This run uses the ASAP7 PDK with modified .lib files. The gates' delay, capacitance and power values were changed, so the results differ from those of the original ASAP7. The other PDK files (.lef, .gds, wire RC) are unchanged.

## config.mk

```make
export PLATFORM = asap7
export DESIGN_NAME = mem_stage
export DESIGN_NICKNAME = d
export VERILOG_FILES = /design/src/rtl/mem_pkg.sv /design/src/rtl/mem_stage_load_ext.sv /design/src/rtl/mem_stage.sv
export SDC_FILE = /design/constraint.sdc
export NUM_CORES = 1
export LEC_CHECK = 0
export BUFFER_PORTS_ARGS = -buffer_cell BUFx4_ASAP7_75t_R
export CORE_UTILIZATION = 47
export CORNER = TC
export DETAILED_ROUTE_END_ITERATION = 10
export GPL_TIMING_DRIVEN = 0
export HOLD_SLACK_MARGIN = 8.0
export PLACE_DENSITY = 0.78
export RECOVER_POWER = 50
export SYNTH_ARGS = -nofsm -noshare
export SYNTH_HDL_FRONTEND = slang
export SYNTH_SLANG_ARGS = --single-unit
export TC_NLDM_LIB_FILES = /design/modified/asap7sc7p5t_AO_RVT_TT_nldm_211120.lib /design/modified/asap7sc7p5t_INVBUF_RVT_TT_nldm_220122.lib /design/modified/asap7sc7p5t_OA_RVT_TT_nldm_211120.lib /design/modified/asap7sc7p5t_SIMPLE_RVT_TT_nldm_211120.lib /design/modified/asap7sc7p5t_SEQ_RVT_TT_nldm_220123.lib
```

## constraint.sdc

```tcl
# times in ps, capacitances in fF
create_clock -name clk_i -period 245 [get_ports clk_i]
set_input_delay 49 -clock clk_i [delete_from_list [all_inputs] [get_ports clk_i]]
set_output_delay 49 -clock clk_i [all_outputs]
set_load 2 [all_outputs]
```

## src/rtl/mem_pkg.sv

```systemverilog
// Shared encodings for the memory stage: access sizes, FSM states and the
// completion tag that pairs each LSU command with its writeback.
package mem_pkg;

    localparam int unsigned XLEN  = 64;
    localparam int unsigned REG_W = 5;

    typedef enum logic [1:0] {
        SZ_BYTE  = 2'b00,
        SZ_HWORD = 2'b01,
        SZ_WORD  = 2'b10,
        SZ_DWORD = 2'b11
    } size_e;

    typedef enum logic [1:0] {
        ST_IDLE  = 2'b00,
        ST_ISSUE = 2'b01,
        ST_WAIT  = 2'b10
    } state_e;

    typedef struct packed {
        logic [REG_W-1:0] rd;
        logic             load;
        logic             nomem;
        size_e            size;
        logic             uns;
    } tag_t;

    // Natural alignment check on the low address bits.
    function automatic logic misaligned(size_e sz, logic [2:0] addr_lo);
        case (sz)
            SZ_HWORD: return addr_lo[0];
            SZ_WORD:  return |addr_lo[1:0];
            SZ_DWORD: return |addr_lo;
            default:  return 1'b0;
        endcase
    endfunction

endpackage

```

## src/rtl/mem_stage_load_ext.sv

```systemverilog
// Combinational sign/zero extension of right-justified load data.
module load_ext
    import mem_pkg::*;
(
    input  logic [63:0] dat_i,
    input  logic [1:0]  size_i,
    input  logic        unsigned_i,
    output logic [63:0] dat_o
);

    always_comb begin
        dat_o = dat_i;
        case (size_e'(size_i))
            SZ_BYTE:  dat_o = {{56{~unsigned_i & dat_i[7]}},  dat_i[7:0]};
            SZ_HWORD: dat_o = {{48{~unsigned_i & dat_i[15]}}, dat_i[15:0]};
            SZ_WORD:  dat_o = {{32{~unsigned_i & dat_i[31]}}, dat_i[31:0]};
            SZ_DWORD: dat_o = dat_i;
        endcase
    end

endmodule

```

## src/rtl/mem_stage.sv

```systemverilog
// Memory pipeline stage: accepts execute-stage ops, issues LSU commands and
// produces the writeback for loads and ALU pass-through ops.
module mem_stage
    import mem_pkg::*;
(
    input  logic        clk_i,
    input  logic        reset_i,
    input  logic        valid_i,
    output logic        ready_o,
    input  logic [63:0] addr_i,
    input  logic [63:0] dat_i,
    input  logic [4:0]  rd_i,
    input  logic        load_i,
    input  logic        store_i,
    input  logic [1:0]  size_i,
    input  logic        unsigned_i,
    output logic [63:0] lsu_addr_o,
    output logic [63:0] lsu_dat_o,
    output logic        lsu_we_o,
    output logic [1:0]  lsu_sel_o,
    output logic        lsu_nomem_o,
    output logic        lsu_hword_o,
    output logic        lsu_word_o,
    output logic        lsu_dword_o,
    input  logic        lsu_busy_i,
    input  logic        lsu_rwe_i,
    input  logic [63:0] lsu_dat_i,
    output logic        wb_we_o,
    output logic [4:0]  wb_rd_o,
    output logic [63:0] wb_dat_o,
    output logic        misalign_o
);

    state_e      r_state;
    state_e      w_state_next;
    tag_t        r_tag0;
    tag_t        r_tag1;
    logic [1:0]  r_tag_cnt;

    size_e       w_size;
    logic        w_accept;
    logic        w_is_mem;
    logic        w_misal;
    logic        w_cmd_load;
    logic        w_nomem_nxt;
    logic        w_hword_nxt;
    logic        w_word_nxt;
    logic        w_dword_nxt;
    logic        w_misal_nxt;
    logic [1:0]  w_sel;
    tag_t        w_tag_new;
    logic        w_pop;
    logic        w_wb_fire;
    logic [63:0] w_ext;

    assign w_size   = size_e'(size_i);
    assign ready_o  = (r_state == ST_IDLE);
    assign w_accept = valid_i && ready_o;
    assign w_is_mem = load_i || store_i;
    assign w_misal  = w_is_mem && misaligned(w_size, addr_i[2:0]);

    // State register.
    always_ff @(posedge clk_i) begin
        if (reset_i) r_state <= ST_IDLE;
        else         r_state <= w_state_next;
    end

    // Next-state logic; ALU ops and rejected accesses never leave IDLE.
    always_comb begin
        w_state_next = r_state;
        case (r_state)
            ST_IDLE:  if (w_accept && w_is_mem && !w_misal) w_state_next = ST_ISSUE;
            ST_ISSUE: w_state_next = ST_WAIT;
            ST_WAIT:  if (lsu_rwe_i) w_state_next = ST_IDLE;
            default:  w_state_next = ST_IDLE;
        endcase
    end

    // Next values of the registered command outputs and the completion tag.
    always_comb begin
        w_cmd_load  = 1'b0;
        w_nomem_nxt = 1'b0;
        w_hword_nxt = 1'b0;
        w_word_nxt  = 1'b0;
        w_dword_nxt = 1'b0;
        w_misal_nxt = 1'b0;
        w_sel       = 2'b00;
        w_tag_new   = '{rd: rd_i, load: load_i && !store_i, nomem: !w_is_mem,
                        size: SZ_DWORD, uns: 1'b0};
        if (w_accept) begin
            if (!w_is_mem) begin
                w_cmd_load  = 1'b1;
                w_nomem_nxt = 1'b1;
            end else if (w_misal) begin
                w_misal_nxt = 1'b1;
            end else begin
                w_cmd_load     = 1'b1;
                w_tag_new.size = w_size;
                w_tag_new.uns  = unsigned_i;
                w_sel          = 2'b11;
                case (w_size)
                    SZ_BYTE: begin
                        w_hword_nxt = 1'b1;
                        w_sel       = addr_i[0] ? 2'b10 : 2'b01;
                    end
                    SZ_HWORD: w_hword_nxt = 1'b1;
                    SZ_WORD:  w_word_nxt  = 1'b1;
                    SZ_DWORD: w_dword_nxt = 1'b1;
                endcase
            end
        end
    end

    // Oldest outstanding tag is retired by each LSU completion.
    assign w_pop     = lsu_rwe_i && (r_tag_cnt != 2'd0);
    assign w_wb_fire = w_pop && (r_tag0.load || r_tag0.nomem);

    load_ext u_load_ext (
        .dat_i      (lsu_dat_i),
        .size_i     (r_tag0.size),
        .unsigned_i (r_tag0.uns),
        .dat_o      (w_ext)
    );

    always_ff @(posedge clk_i) begin
        if (reset_i) begin
            lsu_addr_o  <= '0;
            lsu_dat_o   <= '0;
            lsu_we_o    <= 1'b0;
            lsu_sel_o   <= 2'b00;
            lsu_nomem_o <= 1'b0;
            lsu_hword_o <= 1'b0;
            lsu_word_o  <= 1'b0;
            lsu_dword_o <= 1'b0;
            misalign_o  <= 1'b0;
            wb_we_o     <= 1'b0;
            wb_rd_o     <= '0;
            wb_dat_o    <= '0;
            r_tag0      <= '0;
            r_tag1      <= '0;
            r_tag_cnt   <= 2'd0;
        end else begin
            lsu_nomem_o <= w_nomem_nxt;
            lsu_hword_o <= w_hword_nxt;
            lsu_word_o  <= w_word_nxt;
            lsu_dword_o <= w_dword_nxt;
            misalign_o  <= w_misal_nxt;
            wb_we_o     <= 1'b0;
            if (w_cmd_load) begin
                lsu_addr_o <= addr_i;
                lsu_dat_o  <= dat_i;
                lsu_we_o   <= store_i;
                lsu_sel_o  <= w_sel;
            end
            if (w_wb_fire) begin
                wb_we_o  <= (r_tag0.rd != 5'd0);
                wb_rd_o  <= r_tag0.rd;
                wb_dat_o <= w_ext;
            end
            case ({w_cmd_load, w_pop})
                2'b10: begin
                    if (r_tag_cnt == 2'd0) r_tag0 <= w_tag_new;
                    else                   r_tag1 <= w_tag_new;
                    r_tag_cnt <= r_tag_cnt + 2'd1;
                end
                2'b01: begin
                    r_tag0    <= r_tag1;
                    r_tag_cnt <= r_tag_cnt - 2'd1;
                end
                2'b11: begin
                    if (r_tag_cnt == 2'd1) begin
                        r_tag0 <= w_tag_new;
                    end else begin
                        r_tag0 <= r_tag1;
                        r_tag1 <= w_tag_new;
                    end
                end
                default: ;
            endcase
        end
    end

    // A new command must only be presented to an idle LSU.
    a_lsu_idle_on_issue: assert property (@(posedge clk_i) disable iff (reset_i)
        (r_state == ST_ISSUE) |-> !lsu_busy_i);

endmodule

```

## asap7_excerpts/config.mk

```make
# Excerpt of asap7/config.mk
# The design's config.mk overrides what is set with ?=.
export DONT_USE_CELLS          = *x1p*_ASAP7* *xp*_ASAP7*
export DONT_USE_CELLS          += SDF* ICG*
export PLACE_DENSITY ?= 0.60
export MIN_ROUTING_LAYER       ?= M2
export MIN_CLK_ROUTING_LAYER   ?= M4
export MAX_ROUTING_LAYER       ?= M7
```

## asap7_excerpts/tech.lef

```lef
# Excerpt of asap7/lef/asap7_tech_1x_201209.lef
LAYER M1
  TYPE ROUTING ;
  DIRECTION VERTICAL ;
  PITCH 0.036 ;
  WIDTH 0.018 ;
END M1
LAYER M2
  TYPE ROUTING ;
  DIRECTION HORIZONTAL ;
  WIDTH 0.018 ;
  PITCH 0.045 0.036 ;
END M2
LAYER M3
  TYPE ROUTING ;
  DIRECTION VERTICAL ;
  PITCH 0.036 ;
  WIDTH 0.018 ;
END M3
LAYER M4
  TYPE ROUTING ;
  DIRECTION HORIZONTAL ;
  PITCH 0.048 ;
  WIDTH 0.024 ;
END M4
LAYER M5
  TYPE ROUTING ;
  DIRECTION VERTICAL ;
  PITCH 0.048 ;
  WIDTH 0.024 ;
END M5
LAYER M6
  TYPE ROUTING ;
  DIRECTION HORIZONTAL ;
  PITCH 0.064 ;
  WIDTH 0.032 ;
END M6
LAYER M7
  TYPE ROUTING ;
  DIRECTION VERTICAL ;
  PITCH 0.064 ;
  WIDTH 0.032 ;
  TYPE ROUTING ;
  DIRECTION VERTICAL ;
END M7
# Excerpt of asap7/lef/asap7sc7p5t_28_R_1x_220121a.lef
SITE asap7sc7p5t
  CLASS CORE ;
  SIZE 0.054 BY 0.270 ;
END asap7sc7p5t
```

## asap7_excerpts/setRC.tcl

```tcl
# Excerpt of asap7/setRC.tcl
# Resistance in kohm and capacitance in fF, per um of wire. Final timing uses extracted values instead.
set_layer_rc -layer M2 -resistance 4.62311E-02 -capacitance 1.84542E-01
set_layer_rc -layer M3 -resistance 3.63251E-02 -capacitance 1.53955E-01
set_layer_rc -layer M4 -resistance 2.03083E-02 -capacitance 1.89434E-01
set_layer_rc -layer M5 -resistance 1.93005E-02 -capacitance 1.71593E-01
set_layer_rc -layer M6 -resistance 1.18619E-02 -capacitance 1.76146E-01
set_layer_rc -layer M7 -resistance 1.25311E-02 -capacitance 1.47030E-01
set_wire_rc -signal -resistance 3.23151E-02 -capacitance 1.73323E-01
set_wire_rc -clock -resistance 5.13971E-02 -capacitance 1.44549E-01
```

## asap7_excerpts/modified/cells.lib

```liberty
/* modified .lib: these are not the original PDK's values */
/* An excerpt, not the whole library; the values are the modified ones that the flow read. It holds,
   for a selection of cell families, the type with the most instances after synthesis of the first
   run. Some cells of the worst setup path after layout of the first run are included. Some of that
   path's arcs have their delay table, with only the index points near the path's slews and loads.
   The other tables are samples, cut to their first index points. Units and nominal conditions, the
   same in each file, are given once. Everything else is left out. */
/* /design/modified/asap7sc7p5t_AO_RVT_TT_nldm_211120.lib (modified) */
library (asap7sc7p5t_AO_RVT_TT_nldm_211120) {
  delay_model : table_lookup;
  capacitive_load_unit (1,ff);
  leakage_power_unit : "1pW";
  time_unit : "1ps";
  voltage_unit : "1V";
  nom_voltage : 0.7;
  lu_table_template (delay_template_7x7_x1) {
    variable_1 : input_net_transition;
    variable_2 : total_output_net_capacitance;
  }
  cell (AOI221x1_ASAP7_75t_R) {
    area : 0.20412;
    leakage_power () {
      value : 153.628;
    }
    pin (Y) {
      direction : output;
      function : "(!A1 * !B1 * !C) + (!A1 * !B2 * !C) + (!A2 * !B1 * !C) + (!A2 * !B2 * !C)";
      timing () {
        related_pin : "A1";
        timing_sense : negative_unate;
        timing_type : combinational;
        cell_rise (delay_template_7x7_x1) {
          index_1 ("5, 10, 20");
          index_2 ("0.72, 1.44, 2.88");
          values ( \
            "8.62839, 11.2161, 16.3281", \
            "9.42218, 12.0313, 17.1644", \
            "10.7651, 13.3878, 18.5512" \
          );
        }
      }
    }
    pin (A1) {
      direction : input;
      capacitance : 0.873454;
    }
    pin (A2) {
      direction : input;
      capacitance : 0.827107;
    }
    pin (B1) {
      direction : input;
      capacitance : 0.87314;
    }
    pin (B2) {
      direction : input;
      capacitance : 0.832694;
    }
    pin (C) {
      direction : input;
      capacitance : 0.860561;
    }
  }
}
/* /design/modified/asap7sc7p5t_INVBUF_RVT_TT_nldm_220122.lib (modified) */
library (asap7sc7p5t_INVBUF_RVT_TT_nldm_211120) {
  lu_table_template (delay_template_7x7_x1) {
    variable_1 : input_net_transition;
    variable_2 : total_output_net_capacitance;
  }
  cell (BUFx2_ASAP7_75t_R) {
    area : 0.0729;
    leakage_power () {
      value : 178.718;
    }
    pin (Y) {
      direction : output;
      function : "A";
      timing () {
        related_pin : "A";
        timing_sense : positive_unate;
        timing_type : combinational;
        cell_rise (delay_template_7x7_x1) {
          index_1 ("10, 20");
          index_2 ("1.44, 2.88");
          values ( \
            "14.393, 16.8897", \
            "16.8779, 19.3914" \
          );
        }
      }
    }
    pin (A) {
      direction : input;
      capacitance : 0.496879;
    }
  }
  cell (BUFx3_ASAP7_75t_R) {
    area : 0.08748;
    pin (Y) {
      direction : output;
      function : "A";
      timing () {
        related_pin : "A";
        timing_sense : positive_unate;
        timing_type : combinational;
        cell_rise (delay_template_7x7_x1) {
          index_1 ("10, 20, 40, 80");
          index_2 ("1.44, 2.88, 5.76, 11.52");
          values ( \
            "13.0021, 14.8224, 18.0286, 24.021", \
            "15.5035, 17.3057, 20.4904, 26.4185", \
            "19.4766, 21.3324, 24.5704, 30.5733", \
            "24.8393, 26.7962, 30.0642, 36.0717" \
          );
        }
      }
    }
    pin (A) {
      direction : input;
      capacitance : 0.585519;
    }
  }
  cell (INVx1_ASAP7_75t_R) {
    area : 0.04374;
    leakage_power () {
      value : 52.6936;
    }
    pin (Y) {
      direction : output;
      function : "!A";
      timing () {
        related_pin : "A";
        timing_sense : negative_unate;
        timing_type : combinational;
        cell_rise (delay_template_7x7_x1) {
          index_1 ("5, 10");
          index_2 ("0.72, 1.44");
          values ( \
            "7.73601, 11.0222", \
            "9.74328, 13.0098" \
          );
        }
      }
    }
    pin (A) {
      direction : input;
      capacitance : 0.440149;
    }
  }
}
/* /design/modified/asap7sc7p5t_OA_RVT_TT_nldm_211120.lib (modified) */
library (asap7sc7p5t_OA_RVT_TT_nldm_211120) {
  lu_table_template (delay_template_7x7_x1) {
    variable_1 : input_net_transition;
    variable_2 : total_output_net_capacitance;
  }
  power_lut_template (power_template_7x7_x1) {
    variable_1 : input_transition_time;
    variable_2 : total_output_net_capacitance;
  }
  cell (OA211x2_ASAP7_75t_R) {
    area : 0.11664;
    leakage_power () {
      value : 174.291;
    }
    pin (Y) {
      direction : output;
      function : "(A1 * B * C) + (A2 * B * C)";
      timing () {
        related_pin : "A1";
        timing_sense : positive_unate;
        timing_type : combinational;
        cell_rise (delay_template_7x7_x1) {
          index_1 ("5, 10");
          index_2 ("1.44, 2.88");
          values ( \
            "20.0579, 23.25", \
            "21.1322, 24.3283" \
          );
        }
      }
      internal_power () {
        related_pin : "C";
        when : "(!A1 * A2 * B)";
        rise_power (power_template_7x7_x1) {
          index_1 ("5, 10, 20");
          index_2 ("1.44, 2.88, 5.76");
          values ( \
            "0.116769, 0.120604, 0.125505", \
            "0.115546, 0.119468, 0.124705", \
            "0.114675, 0.118296, 0.123218" \
          );
        }
      }
    }
    pin (A1) {
      direction : input;
      capacitance : 0.463687;
    }
    pin (A2) {
      direction : input;
      capacitance : 0.491063;
    }
    pin (B) {
      direction : input;
      capacitance : 0.374121;
    }
    pin (C) {
      direction : input;
      capacitance : 0.384231;
    }
  }
}
/* /design/modified/asap7sc7p5t_SIMPLE_RVT_TT_nldm_211120.lib (modified) */
library (asap7sc7p5t_SIMPLE_RVT_TT_nldm_211120) {
  lu_table_template (delay_template_7x7_x1) {
    variable_1 : input_net_transition;
    variable_2 : total_output_net_capacitance;
  }
  power_lut_template (power_template_7x7_x1) {
    variable_1 : input_transition_time;
    variable_2 : total_output_net_capacitance;
  }
  cell (AND2x4_ASAP7_75t_R) {
    area : 0.1458;
    pin (Y) {
      direction : output;
      function : "(A * B)";
      timing () {
        related_pin : "A";
        timing_sense : positive_unate;
        timing_type : combinational;
        cell_rise (delay_template_7x7_x1) {
          index_1 ("5, 10, 20, 40");
          index_2 ("2.88, 5.76");
          values ( \
            "21.9204, 26.0523", \
            "23.3133, 27.4535", \
            "25.9205, 30.0444", \
            "30.2139, 34.4676" \
          );
        }
      }
    }
    pin (A) {
      direction : input;
      capacitance : 0.981907;
    }
    pin (B) {
      direction : input;
      capacitance : 0.94696;
    }
  }
  cell (AND3x1_ASAP7_75t_R) {
    area : 0.08748;
    leakage_power () {
      value : 128.973;
    }
    pin (Y) {
      direction : output;
      function : "(A * B * C)";
    }
    pin (A) {
      direction : input;
      capacitance : 0.566165;
    }
    pin (B) {
      direction : input;
      capacitance : 0.530894;
    }
    pin (C) {
      direction : input;
      capacitance : 0.530198;
    }
  }
  cell (NAND2x1_ASAP7_75t_R) {
    area : 0.08748;
    leakage_power () {
      value : 153.276;
    }
    pin (Y) {
      direction : output;
      function : "(!A) + (!B)";
      timing () {
        related_pin : "A";
        timing_sense : negative_unate;
        timing_type : combinational;
        cell_rise (delay_template_7x7_x1) {
          index_1 ("5, 10, 20");
          index_2 ("0.72, 1.44");
          values ( \
            "9.44316, 12.1406", \
            "11.0042, 13.7901", \
            "14.3331, 17.0666" \
          );
        }
      }
      internal_power () {
        related_pin : "B";
        rise_power (power_template_7x7_x1) {
          index_1 ("5, 10, 20");
          index_2 ("0.72, 1.44");
          values ( \
            "0.124093, 0.129029", \
            "0.119211, 0.123078", \
            "0.114381, 0.117324" \
          );
        }
      }
    }
    pin (A) {
      direction : input;
      capacitance : 0.930772;
    }
    pin (B) {
      direction : input;
      capacitance : 0.930911;
    }
  }
  cell (NOR2x1_ASAP7_75t_R) {
    area : 0.08748;
    leakage_power () {
      value : 149.354;
    }
    pin (Y) {
      direction : output;
      function : "(!A * !B)";
      timing () {
        related_pin : "A";
        timing_sense : negative_unate;
        timing_type : combinational;
        cell_rise (delay_template_7x7_x1) {
          index_1 ("5, 10, 20");
          index_2 ("0.72, 1.44, 2.88");
          values ( \
            "8.64141, 11.2537, 16.3999", \
            "10.0414, 12.6743, 17.8473", \
            "12.2642, 15.1939, 20.3946" \
          );
        }
      }
    }
    pin (A) {
      direction : input;
      capacitance : 0.761034;
    }
    pin (B) {
      direction : input;
      capacitance : 0.773057;
    }
  }
  cell (OR3x1_ASAP7_75t_R) {
    area : 0.08748;
    leakage_power () {
      value : 130.398;
    }
    pin (Y) {
      direction : output;
      function : "(A) + (B) + (C)";
      timing () {
        related_pin : "A";
        timing_sense : positive_unate;
        timing_type : combinational;
        cell_rise (delay_template_7x7_x1) {
          index_1 ("5, 10, 20");
          index_2 ("0.72, 1.44, 2.88");
          values ( \
            "13.9699, 17.1832, 23.2897", \
            "15.7294, 18.9366, 25.0528", \
            "18.7482, 21.9632, 28.086" \
          );
        }
      }
    }
    pin (A) {
      direction : input;
      capacitance : 0.609254;
    }
    pin (B) {
      direction : input;
      capacitance : 0.569654;
    }
    pin (C) {
      direction : input;
      capacitance : 0.569948;
    }
  }
}
/* /design/modified/asap7sc7p5t_SEQ_RVT_TT_nldm_220123.lib (modified) */
library (asap7sc7p5t_SEQ_RVT_TT_nldm_220123) {
  lu_table_template (delay_template_7x7) {
    variable_1 : input_net_transition;
    variable_2 : total_output_net_capacitance;
  }
  power_lut_template (passive_power_template_7x1) {
    variable_1 : input_transition_time;
  }
  cell (DFFHQNx1_ASAP7_75t_R) {
    area : 0.2916;
    leakage_power () {
      value : 353.795;
    }
    pin (QN) {
      direction : output;
      function : "IQN";
      timing () {
        related_pin : "CLK";
        timing_sense : non_unate;
        timing_type : rising_edge;
        cell_rise (delay_template_7x7) {
          index_1 ("5, 10, 20, 40");
          index_2 ("0.72, 1.44");
          values ( \
            "52.9807, 58.4871", \
            "54.9308, 60.4434", \
            "58.6126, 64.1268", \
            "64.7156, 70.2322" \
          );
        }
      }
    }
    pin (CLK) {
      direction : input;
      capacitance : 0.417768;
      internal_power () {
        when : "(!D * !QN)";
        fall_power (passive_power_template_7x1) {
          index_1 ("5, 10");
          values ( \
            "0.516453, 0.513365" \
          );
        }
      }
    }
    pin (D) {
      direction : input;
      capacitance : 0.491763;
    }
    ff (IQN,IQNN) {
      clocked_on : "CLK";
      next_state : "!D";
    }
  }
}
```

(results with the modified .lib)
* The excerpt's cells in the synthesized netlist of the first run *
cells by type
  library cell                   count  total area (um^2)
  INVx1                          234    10.235
  DFFHQNx1                       230    67.068
  BUFx2                          218    15.892
  NAND2x1                        184    16.096
  OA211x2                        158    18.429
  AOI221x1                       48     9.798
  BUFx3                          19     1.662
  OR3x1                          15     1.312
  NOR2x1                         14     1.225
  AND3x1                         7      0.612
  AND2x4                         3      0.437
  types not in the excerpt (25)  112    14.667
  all cells                      1242   157.435

* Worst setup path after layout of the first run, arc by arc *
With extracted wires. A load is pins plus wire; the timer also models wire resistance, so a delay can differ from the table's value at that load.

start of the path
  path type = flip-flop to flip-flop
  clock arrival at the launching flip-flop = 70.5 ps

arc by arc
  library cell  pins       edge in and out  input wire delay (ps)  slew at the input (ps)  fanout  output load (fF)  arc delay (ps)
  DFFHQNx1      CLK to QN  rise to rise     0.0                    11.4                    2       1.30              59.9
  BUFx3         A to Y     rise to rise     0.1                    26.3                    5       4.59              20.2
  AND3x4        A to Y     rise to rise     0.5                    14.3                    4       3.25              32.8
  AND2x4        A to Y     rise to rise     0.2                    17.5                    4       2.68              24.9
  AND3x1        C to Y     rise to rise     0.3                    13.2                    1       0.66              28.2
  BUFx3         A to Y     rise to rise     0.0                    15.4                    5       2.88              16.1
  AND3x2        C to Y     rise to rise     0.3                    9.9                     1       0.57              30.9
  BUFx2         A to Y     rise to rise     0.0                    12.2                    1       0.55              13.4

at the end point
  arrival = 298.4 ps
  required time = 303.3 ps
  slack = 5.0 ps

(results with the modified .lib)
==> results.json, run 1 <==
{
  "run_status": "complete, no violations",
  "filler_cell_count": 1625,
  "flop_and_latch_count_out_of_synthesis": 230,
  "worstPathRequired_ps": 303,
  "ctsRootBufferMaster": "BUFx4_ASAP7_75t_R",
  "comb_power_share": 0.250,
  "worst_hold_path_type": "input port to flop",
  "sequential_cell_area_um2": 67.1,
  "timing.setup.critical_path_class": "flop to flop",
  "p_seq_frac": 0.457,
  "grt_start_max_net_pins": 14,
  "r2r-end": "lsu_dword_o$_SDFF_PP0_",
  "clk_pin_slew_worst_paths_ps": 11,
  "dr.pass1.iters": 4,
  "timing.hold.worst.start": "lsu_dat_i[45]",
  "cts_buffer_depth": 3,
  "clkSinkCount": 230,
  "worstRegToRegCells": 7,
  "highest_count_cells_in_the_layout_ignoring_fill_and_taps": "BUFx4_ASAP7_75t_R (411), BUFx2_ASAP7_75t_R (307), INVx1_ASAP7_75t_R (244), DFFHQNx1_ASAP7_75t_R (229), NAND2x1_ASAP7_75t_R (184)",
  "route.vias.total": 12452,
  "drcViolationCount": 0,
  "timing.reg2reg.setup_slack_ps": 5,
  "slew_violations": 0,
  "grt-ovfl-total": 0,
  "start_kind": "flop",
  "clock_tree.htree_level_count": 1,
  "layout_commonest_cell": "BUFx4_ASAP7_75t_R",
  "worst_setup_path_end_kind": "flop",
  "final_ant_viol_nets": 0,
  "total_switching_power_uw": 703,
  "starting_utilization_of_the_core_area": 0.477,
  "cts-buffers-inserted": 28,
  "core-area_um2": 330,
  "worst_pin_slew_ps": 82.1,
  "detailedRoute.firstIterationViolations": 218,
  "syn-instance-count": 1242,
  "rows": 67,
  "timing.clock.skew_ps": 5.45,
  "internal_power_uw": 1840,
  "crit_path_end": "lsu_dword_o$_SDFF_PP0_",
  "pwr_density_cell_mw_per_mm2": 11700,
  "timing.max_slew.rel_slack": 0.743,
  "vias_per_cell": 6.43,
  "clock_power_share": 0.293,
  "stdcell_area_um2": 217,
  "critical_path.max_fanout": 5,
  "yosys_warnings": 1,
  "detailed_place_hpwl_um": 3030,
  "avg_synthesized_cell_area_um2": 0.127,
  "grt_pass1_vias": 12064,
  "layout-area-overhead-vs-synth_pct": 37.8,
  "hold_viol": 0,
  "placed_cell_areas_um2": 203,
  "number_of_non_filler_instances_in_the_completed_layout": 1937,
  "clock_latency_ps": 72,
  "final_nets": 1988,
  "placement.io_buffers": 408,
  "placedCellCount": 1784,
  "power_switching_share": 0.276,
  "final_layout_size_suffix_gt1_frac": 0.552,
  "worstReg2RegStart": "r_state[1]$_SDFFE_PP0P_",
  "mappedNetlistNets": 1449,
  "footprint_of_the_multi_input_gates_um2": 61.6,
  "synth_area_um2": 157,
  "cap_viol_max_count": 0,
  "yosysSeqAreaShare": 0.426,
  "chipHeight_um": 20.3,
  "tritoncts": "done",
  "routed_wire_length_per_instance_um": 2.08,
  "grt_pass1_wl_um": 6000,
  "postRouteWirelength_um": 4020,
  "fmax_ghz": 4.17,
  "post-route-min-period_ps": 240,
  "globalplace.congestion": 0.597,
  "min_period_over_period": 0.980,
  "critPathArrivalTime_ps": 298,
  "p_leak_uw": 0.293,
  "critical_path_origin": "r_state[1]$_SDFFE_PP0P_",
  "setup_failing_eps_final": 0,
  "tns_ps": 0,
  "die-width_um": 20.3,
  "grt_util_all_layers": 0.112,
  "boundaryPins": 414,
  "ys_types": 36,
  "floorplan.die_area_um2": 412,
  "antenna_cells": 0,
  "ir_worst_vdd_mv": 4.34
}
area by class of cell:
class                           instances  share of cell area
Inverter                              236              0.0478
Tap cell                              134              0.0180
Buffer                                244              0.0858
Sequential cell                       230               0.309
Timing Repair Buffer                  509               0.227
Clock inverter                         23             0.00612
Multi-Input combinational cell        532               0.284
Clock buffer                           29              0.0224
per-stage QoR:
stage	power [uW]	util	hold WS, ps	setup WS [ps]
2_1_floorplan	1540	-	51.2	0.813
3_5_place_dp	1790	0.615	56.0	-16.7
3_3_place_gp	1780	0.615	56.0	-13.3
6_report	2540	0.657	11.8	4.95
5_1_grt	2620	0.657	8.12	-0.350
4_1_cts	2540	0.650	8.13	1.12
metal layers:
metal	GRT usage	wire length, um	up-vias
M1	-	-	4990
M2	0.227	1370	6385
M3	0.212	1760	841
M4	0.0737	639	236
M5	0.0407	250	0
M6	0	0	0
M7	0	0	-
synth_stat cells (all sizes together):
cell / n / area, um2
OA31: 10 / 2.19
OR5: 4 / 0.467
AND2: 8 / 0.875
OR2: 1 / 0.0875
AO31: 9 / 2.10
AND4: 3 / 0.321
AOI211: 3 / 0.525
AOI22: 1 / 0.146
AO211: 1 / 0.233
NOR3: 1 / 0.160
BUF: 244 / 18.6
AND5: 5 / 0.758
NAND2: 185 / 16.2
AO21: 31 / 2.71
NAND3: 1 / 0.160
OAI21: 3 / 0.350
DFFHQN: 230 / 67.1
AOI21: 4 / 0.467
AND3: 9 / 0.919
INV: 236 / 10.4
AO32: 9 / 1.05
NOR2: 14 / 1.22
AOI221: 48 / 9.80
OR3: 15 / 1.31
OR4: 6 / 0.612
OA21: 3 / 0.306
OA211: 158 / 18.4
sequential cells by signal, indices dropped and copies added (netlist names), 5 cells and up:
signal and flops:
wb_dat_o 64, wb_rd_o 5, lsu_addr_o 64, r_tag0 10, lsu_dat_o 64, r_tag1 10
cell families after synthesis:
logic type	share of synthesized area
buffers and inverters	0.184
AOI/OAI and AO/OA	0.243
and+or+nand+nor	0.147
DFF	0.426
how the worst min path moves through the flow:
| stage | end | slack (ps) | depth (start not counted) |
|---|---|---|---|
| after floorplan | lsu_word_o$_SDFF_PP0_ | 51 | 1 |
| after global placement | wb_dat_o[44]$_SDFFE_PP0P_ | 56 | 1 |
| after detailed placement | wb_dat_o[28]$_SDFFE_PP0P_ | 56 | 1 |
| after CTS | wb_dat_o[23]$_SDFFE_PP0P_ | 8 | 4 |
| after global routing | lsu_addr_o[21]$_SDFFE_PP0P_ | 8 | 3 |
| final | wb_dat_o[45]$_SDFFE_PP0P_ | 12 | 4 |
power groups by stage:
stage	Combinational (uW)	Clock [uW]	Sequential, uW
2_1_floorplan	357	0	1180
3_3_place_gp	594	0	1190
3_5_place_dp	599	0	1190
4_1_cts	625	755	1160
5_1_grt	666	793	1170
6_report	634	745	1160
critical path, stage by stage (launching register included):
cell	delay (ps)
DFFHQNx1_ASAP7_75t_R	60
BUFx3_ASAP7_75t_R	20
AND3x4_ASAP7_75t_R	33
AND2x4_ASAP7_75t_R	25
AND3x1_ASAP7_75t_R	28
BUFx3_ASAP7_75t_R	16
AND3x2_ASAP7_75t_R	31
BUFx2_ASAP7_75t_R	13
what timing repair did:
item                                    4_1_cts  5_1_grt
setup buffers                                 6        5
hold endpoints to repair                     53       23
resized for setup                             3        5
endpoints found under the setup margin       49       42
hold buffers                                 67       23
Power figures use the tool's default switching activity.
==> run 2: changes to the inputs <==
--- a/config.mk
+++ b/config.mk
@@ -7,10 +7,12 @@
 export LEC_CHECK = 0
 export BUFFER_PORTS_ARGS = -buffer_cell BUFx4_ASAP7_75t_R
-export CORE_UTILIZATION = 47
+export CORE_UTILIZATION = 48
 export CORNER = TC
+export CTS_BUF_LIST = BUFx2_ASAP7_75t_R
+export CTS_CLUSTER_DIAMETER = 8
 export DETAILED_ROUTE_END_ITERATION = 10
 export GPL_TIMING_DRIVEN = 0
 export HOLD_SLACK_MARGIN = 8.0
-export PLACE_DENSITY = 0.78
+export PLACE_DENSITY = 0.8
 export RECOVER_POWER = 50
 export SYNTH_ARGS = -nofsm -noshare
==> constraint.sdc (replaced) <==
# times in ps, capacitances in fF
create_clock -name clk_i -period 245 [get_ports clk_i]
set_input_delay 36.75 -clock clk_i [delete_from_list [all_inputs] [get_ports clk_i]]
set_output_delay 36.75 -clock clk_i [all_outputs]
set_load 2 [all_outputs]
(results with the modified .lib)
==> results.json, run 2 (synthesis results as in run 1) <==
{
  "rsz0062_at_grt": "yes",
  "grt_pass1_vias": 13592,
  "fmax_ghz": 4.11,
  "setup_failing_eps_final": 0,
  "cts_buffer_depth": 3,
  "ir_worst_vdd_mv": 3.19,
  "clkSinkCount": 230,
  "tritoncts": "done",
  "route.vias.total": 13771,
  "routed-wl-m4_um": 639,
  "antenna_cells": 0,
  "min_period_over_period": 0.993,
  "grt_start_max_net_pins": 12,
  "worst_hold_path_type": "input port to flop",
  "layout-area-overhead-vs-synth_pct": 45.3,
  "pwr_density_cell_mw_per_mm2": 10500,
  "cap_viol_max_count": 0,
  "clk_pin_slew_worst_paths_ps": 18,
  "timing.max_slew.rel_slack": 0.760,
  "cts-buffers-inserted": 42,
  "stdcell_area_um2": 229,
  "worst_setup_path_end_kind": "flop",
  "total_chip_power_uw": 2400,
  "post-route-min-period_ps": 243,
  "routed_wire_length_per_instance_um": 2.09,
  "run_status": "complete, no violations",
  "slew_violations": 0,
  "die-width_um": 20.1,
  "reg.largest.list": "lsu_addr_o x64, lsu_dat_o x64, wb_dat_o x64",
  "timing.clock.skew_ps": 6.52,
  "highest_count_cells_in_the_layout_ignoring_fill_and_taps": "BUFx2_ASAP7_75t_R (541), BUFx4_ASAP7_75t_R (408), INVx1_ASAP7_75t_R (250), DFFHQNx1_ASAP7_75t_R (229), NAND2x1_ASAP7_75t_R (184)",
  "clock_tree.htree_level_count": 2,
  "start_kind": "flop",
  "worst_pin_slew_ps": 76.8,
  "final_nets": 2190,
  "p_leak_uw": 0.305,
  "core-area_um2": 321,
  "globalplace.congestion": 0.602,
  "place_ws_ps": -14.1,
  "placed_cell_areas_um2": 203,
  "worstPathRequired_ps": 294,
  "detailedRoute.firstIterationViolations": 178,
  "m2Wirelength_um": 1460,
  "critPathArrivalTime_ps": 292,
  "chipHeight_um": 20.1,
  "dr.pass1.iters": 4,
  "grt_util_all_layers": 0.130,
  "postRouteWirelength_um": 4460,
  "drcViolationCount": 0,
  "ctsRootBufferMaster": "BUFx2_ASAP7_75t_R",
  "final_ant_viol_nets": 0,
  "top_layer": "M5",
  "hold_viol": 0,
  "layout_commonest_cell": "BUFx2_ASAP7_75t_R",
  "timing.setup.critical_path_class": "flop to flop",
  "boundaryPins": 414,
  "layout_setup_ws_ps": 1.79,
  "grt-ovfl-total": 0,
  "clock_latency_ps": 69,
  "grt_pass1_wl_um": 6880,
  "detailed_place_hpwl_um": 3090,
  "final_core_utilization": 0.712,
  "critical_path.max_fanout": 10,
  "final_layout_size_suffix_gt1_frac": 0.594,
  "rows": 66,
  "starting_utilization_of_the_core_area": 0.490,
  "m3_wirelength_um": 2130,
  "placement.io_buffers": 408,
  "vias_per_cell": 6.44,
  "floorplan.die_area_um2": 404
}
-- run 2: cell count changes in the layout (fill, tap and decap cells not counted), sizes merged --
cell / before / now
BUF: 782 / 984
-- run 2: worst paths after layout --
| check | startpoint | endpoint | slack, ps | depth (start not counted) |
|---|---|---|---|---|
| worst max-delay path | r_tag0[2]$_SDFFE_PP0P_ | wb_dat_o[40]$_SDFFE_PP0P_ | 2 | 6 |
| worst min-delay path | lsu_dat_i[56] | wb_dat_o[56]$_SDFFE_PP0P_ | 13 | 5 |
| worst max register to register | r_tag0[2]$_SDFFE_PP0P_ | wb_dat_o[40]$_SDFFE_PP0P_ | 2 | 6 |
| worst min register to register | wb_dat_o[31]$_SDFFE_PP0P_ | wb_dat_o[31]$_SDFFE_PP0P_ | 56 | 1 |
-- run 2: power by group --
part	switching (uW)	internal, uW	total [uW]
combinational	305	381	686
sequential	49.4	1110	1160
clock	375	182	557
total	729	1670	2400
-- run 2: repair_timing --
item / CTS / global route
hold buffers: 256 / 26
resized for setup: 2 / 8
pin swaps: 0 / 1
endpoints found under the setup margin: 148 / 38
setup buffers: 7 / 0
hold endpoints to repair: 195 / 26
-- run 2: worst max-delay path: stages, from the launching register on --
cell	delay (ps)
DFFHQNx2_ASAP7_75t_R	75
AND4x1_ASAP7_75t_R	40
BUFx3_ASAP7_75t_R	20
AO31x2_ASAP7_75t_R	19
NOR3x1_ASAP7_75t_R	26
BUFx4f_ASAP7_75t_R	29
AOI221x1_ASAP7_75t_R	12
-- run 2: stage by stage --
step	hold WS (ps)	setup TNS, ps	cells
finish	13.2	0	2137
detailed placement	55.4	-500	1782
CTS	9.01	0	2111
global placement	55.9	-436	1782
floorplan	38.9	0	1242
global route	7.64	-89.6	2137
-- run 2: routing by layer --
metal / vias to the layer above / GRT usage
M7: - / 0
M6: 0 / 0
M5: 0 / 0.0419
M4: 255 / 0.0684
M3: 1003 / 0.265
M2: 7118 / 0.259
M1: 5395 / -
-- run 2: cell type report --
type                            count  area (um2)
Multi-Input combinational cell    532        61.7
Timing Repair Buffer              697        62.8
Inverter                          236        10.4
Buffer                            244        18.6
Clock buffer                       43        3.13
Tap cell                          132        3.85
Clock inverter                     23        1.20
Sequential cell                   230        67.1
Fill cell                        1424        92.6
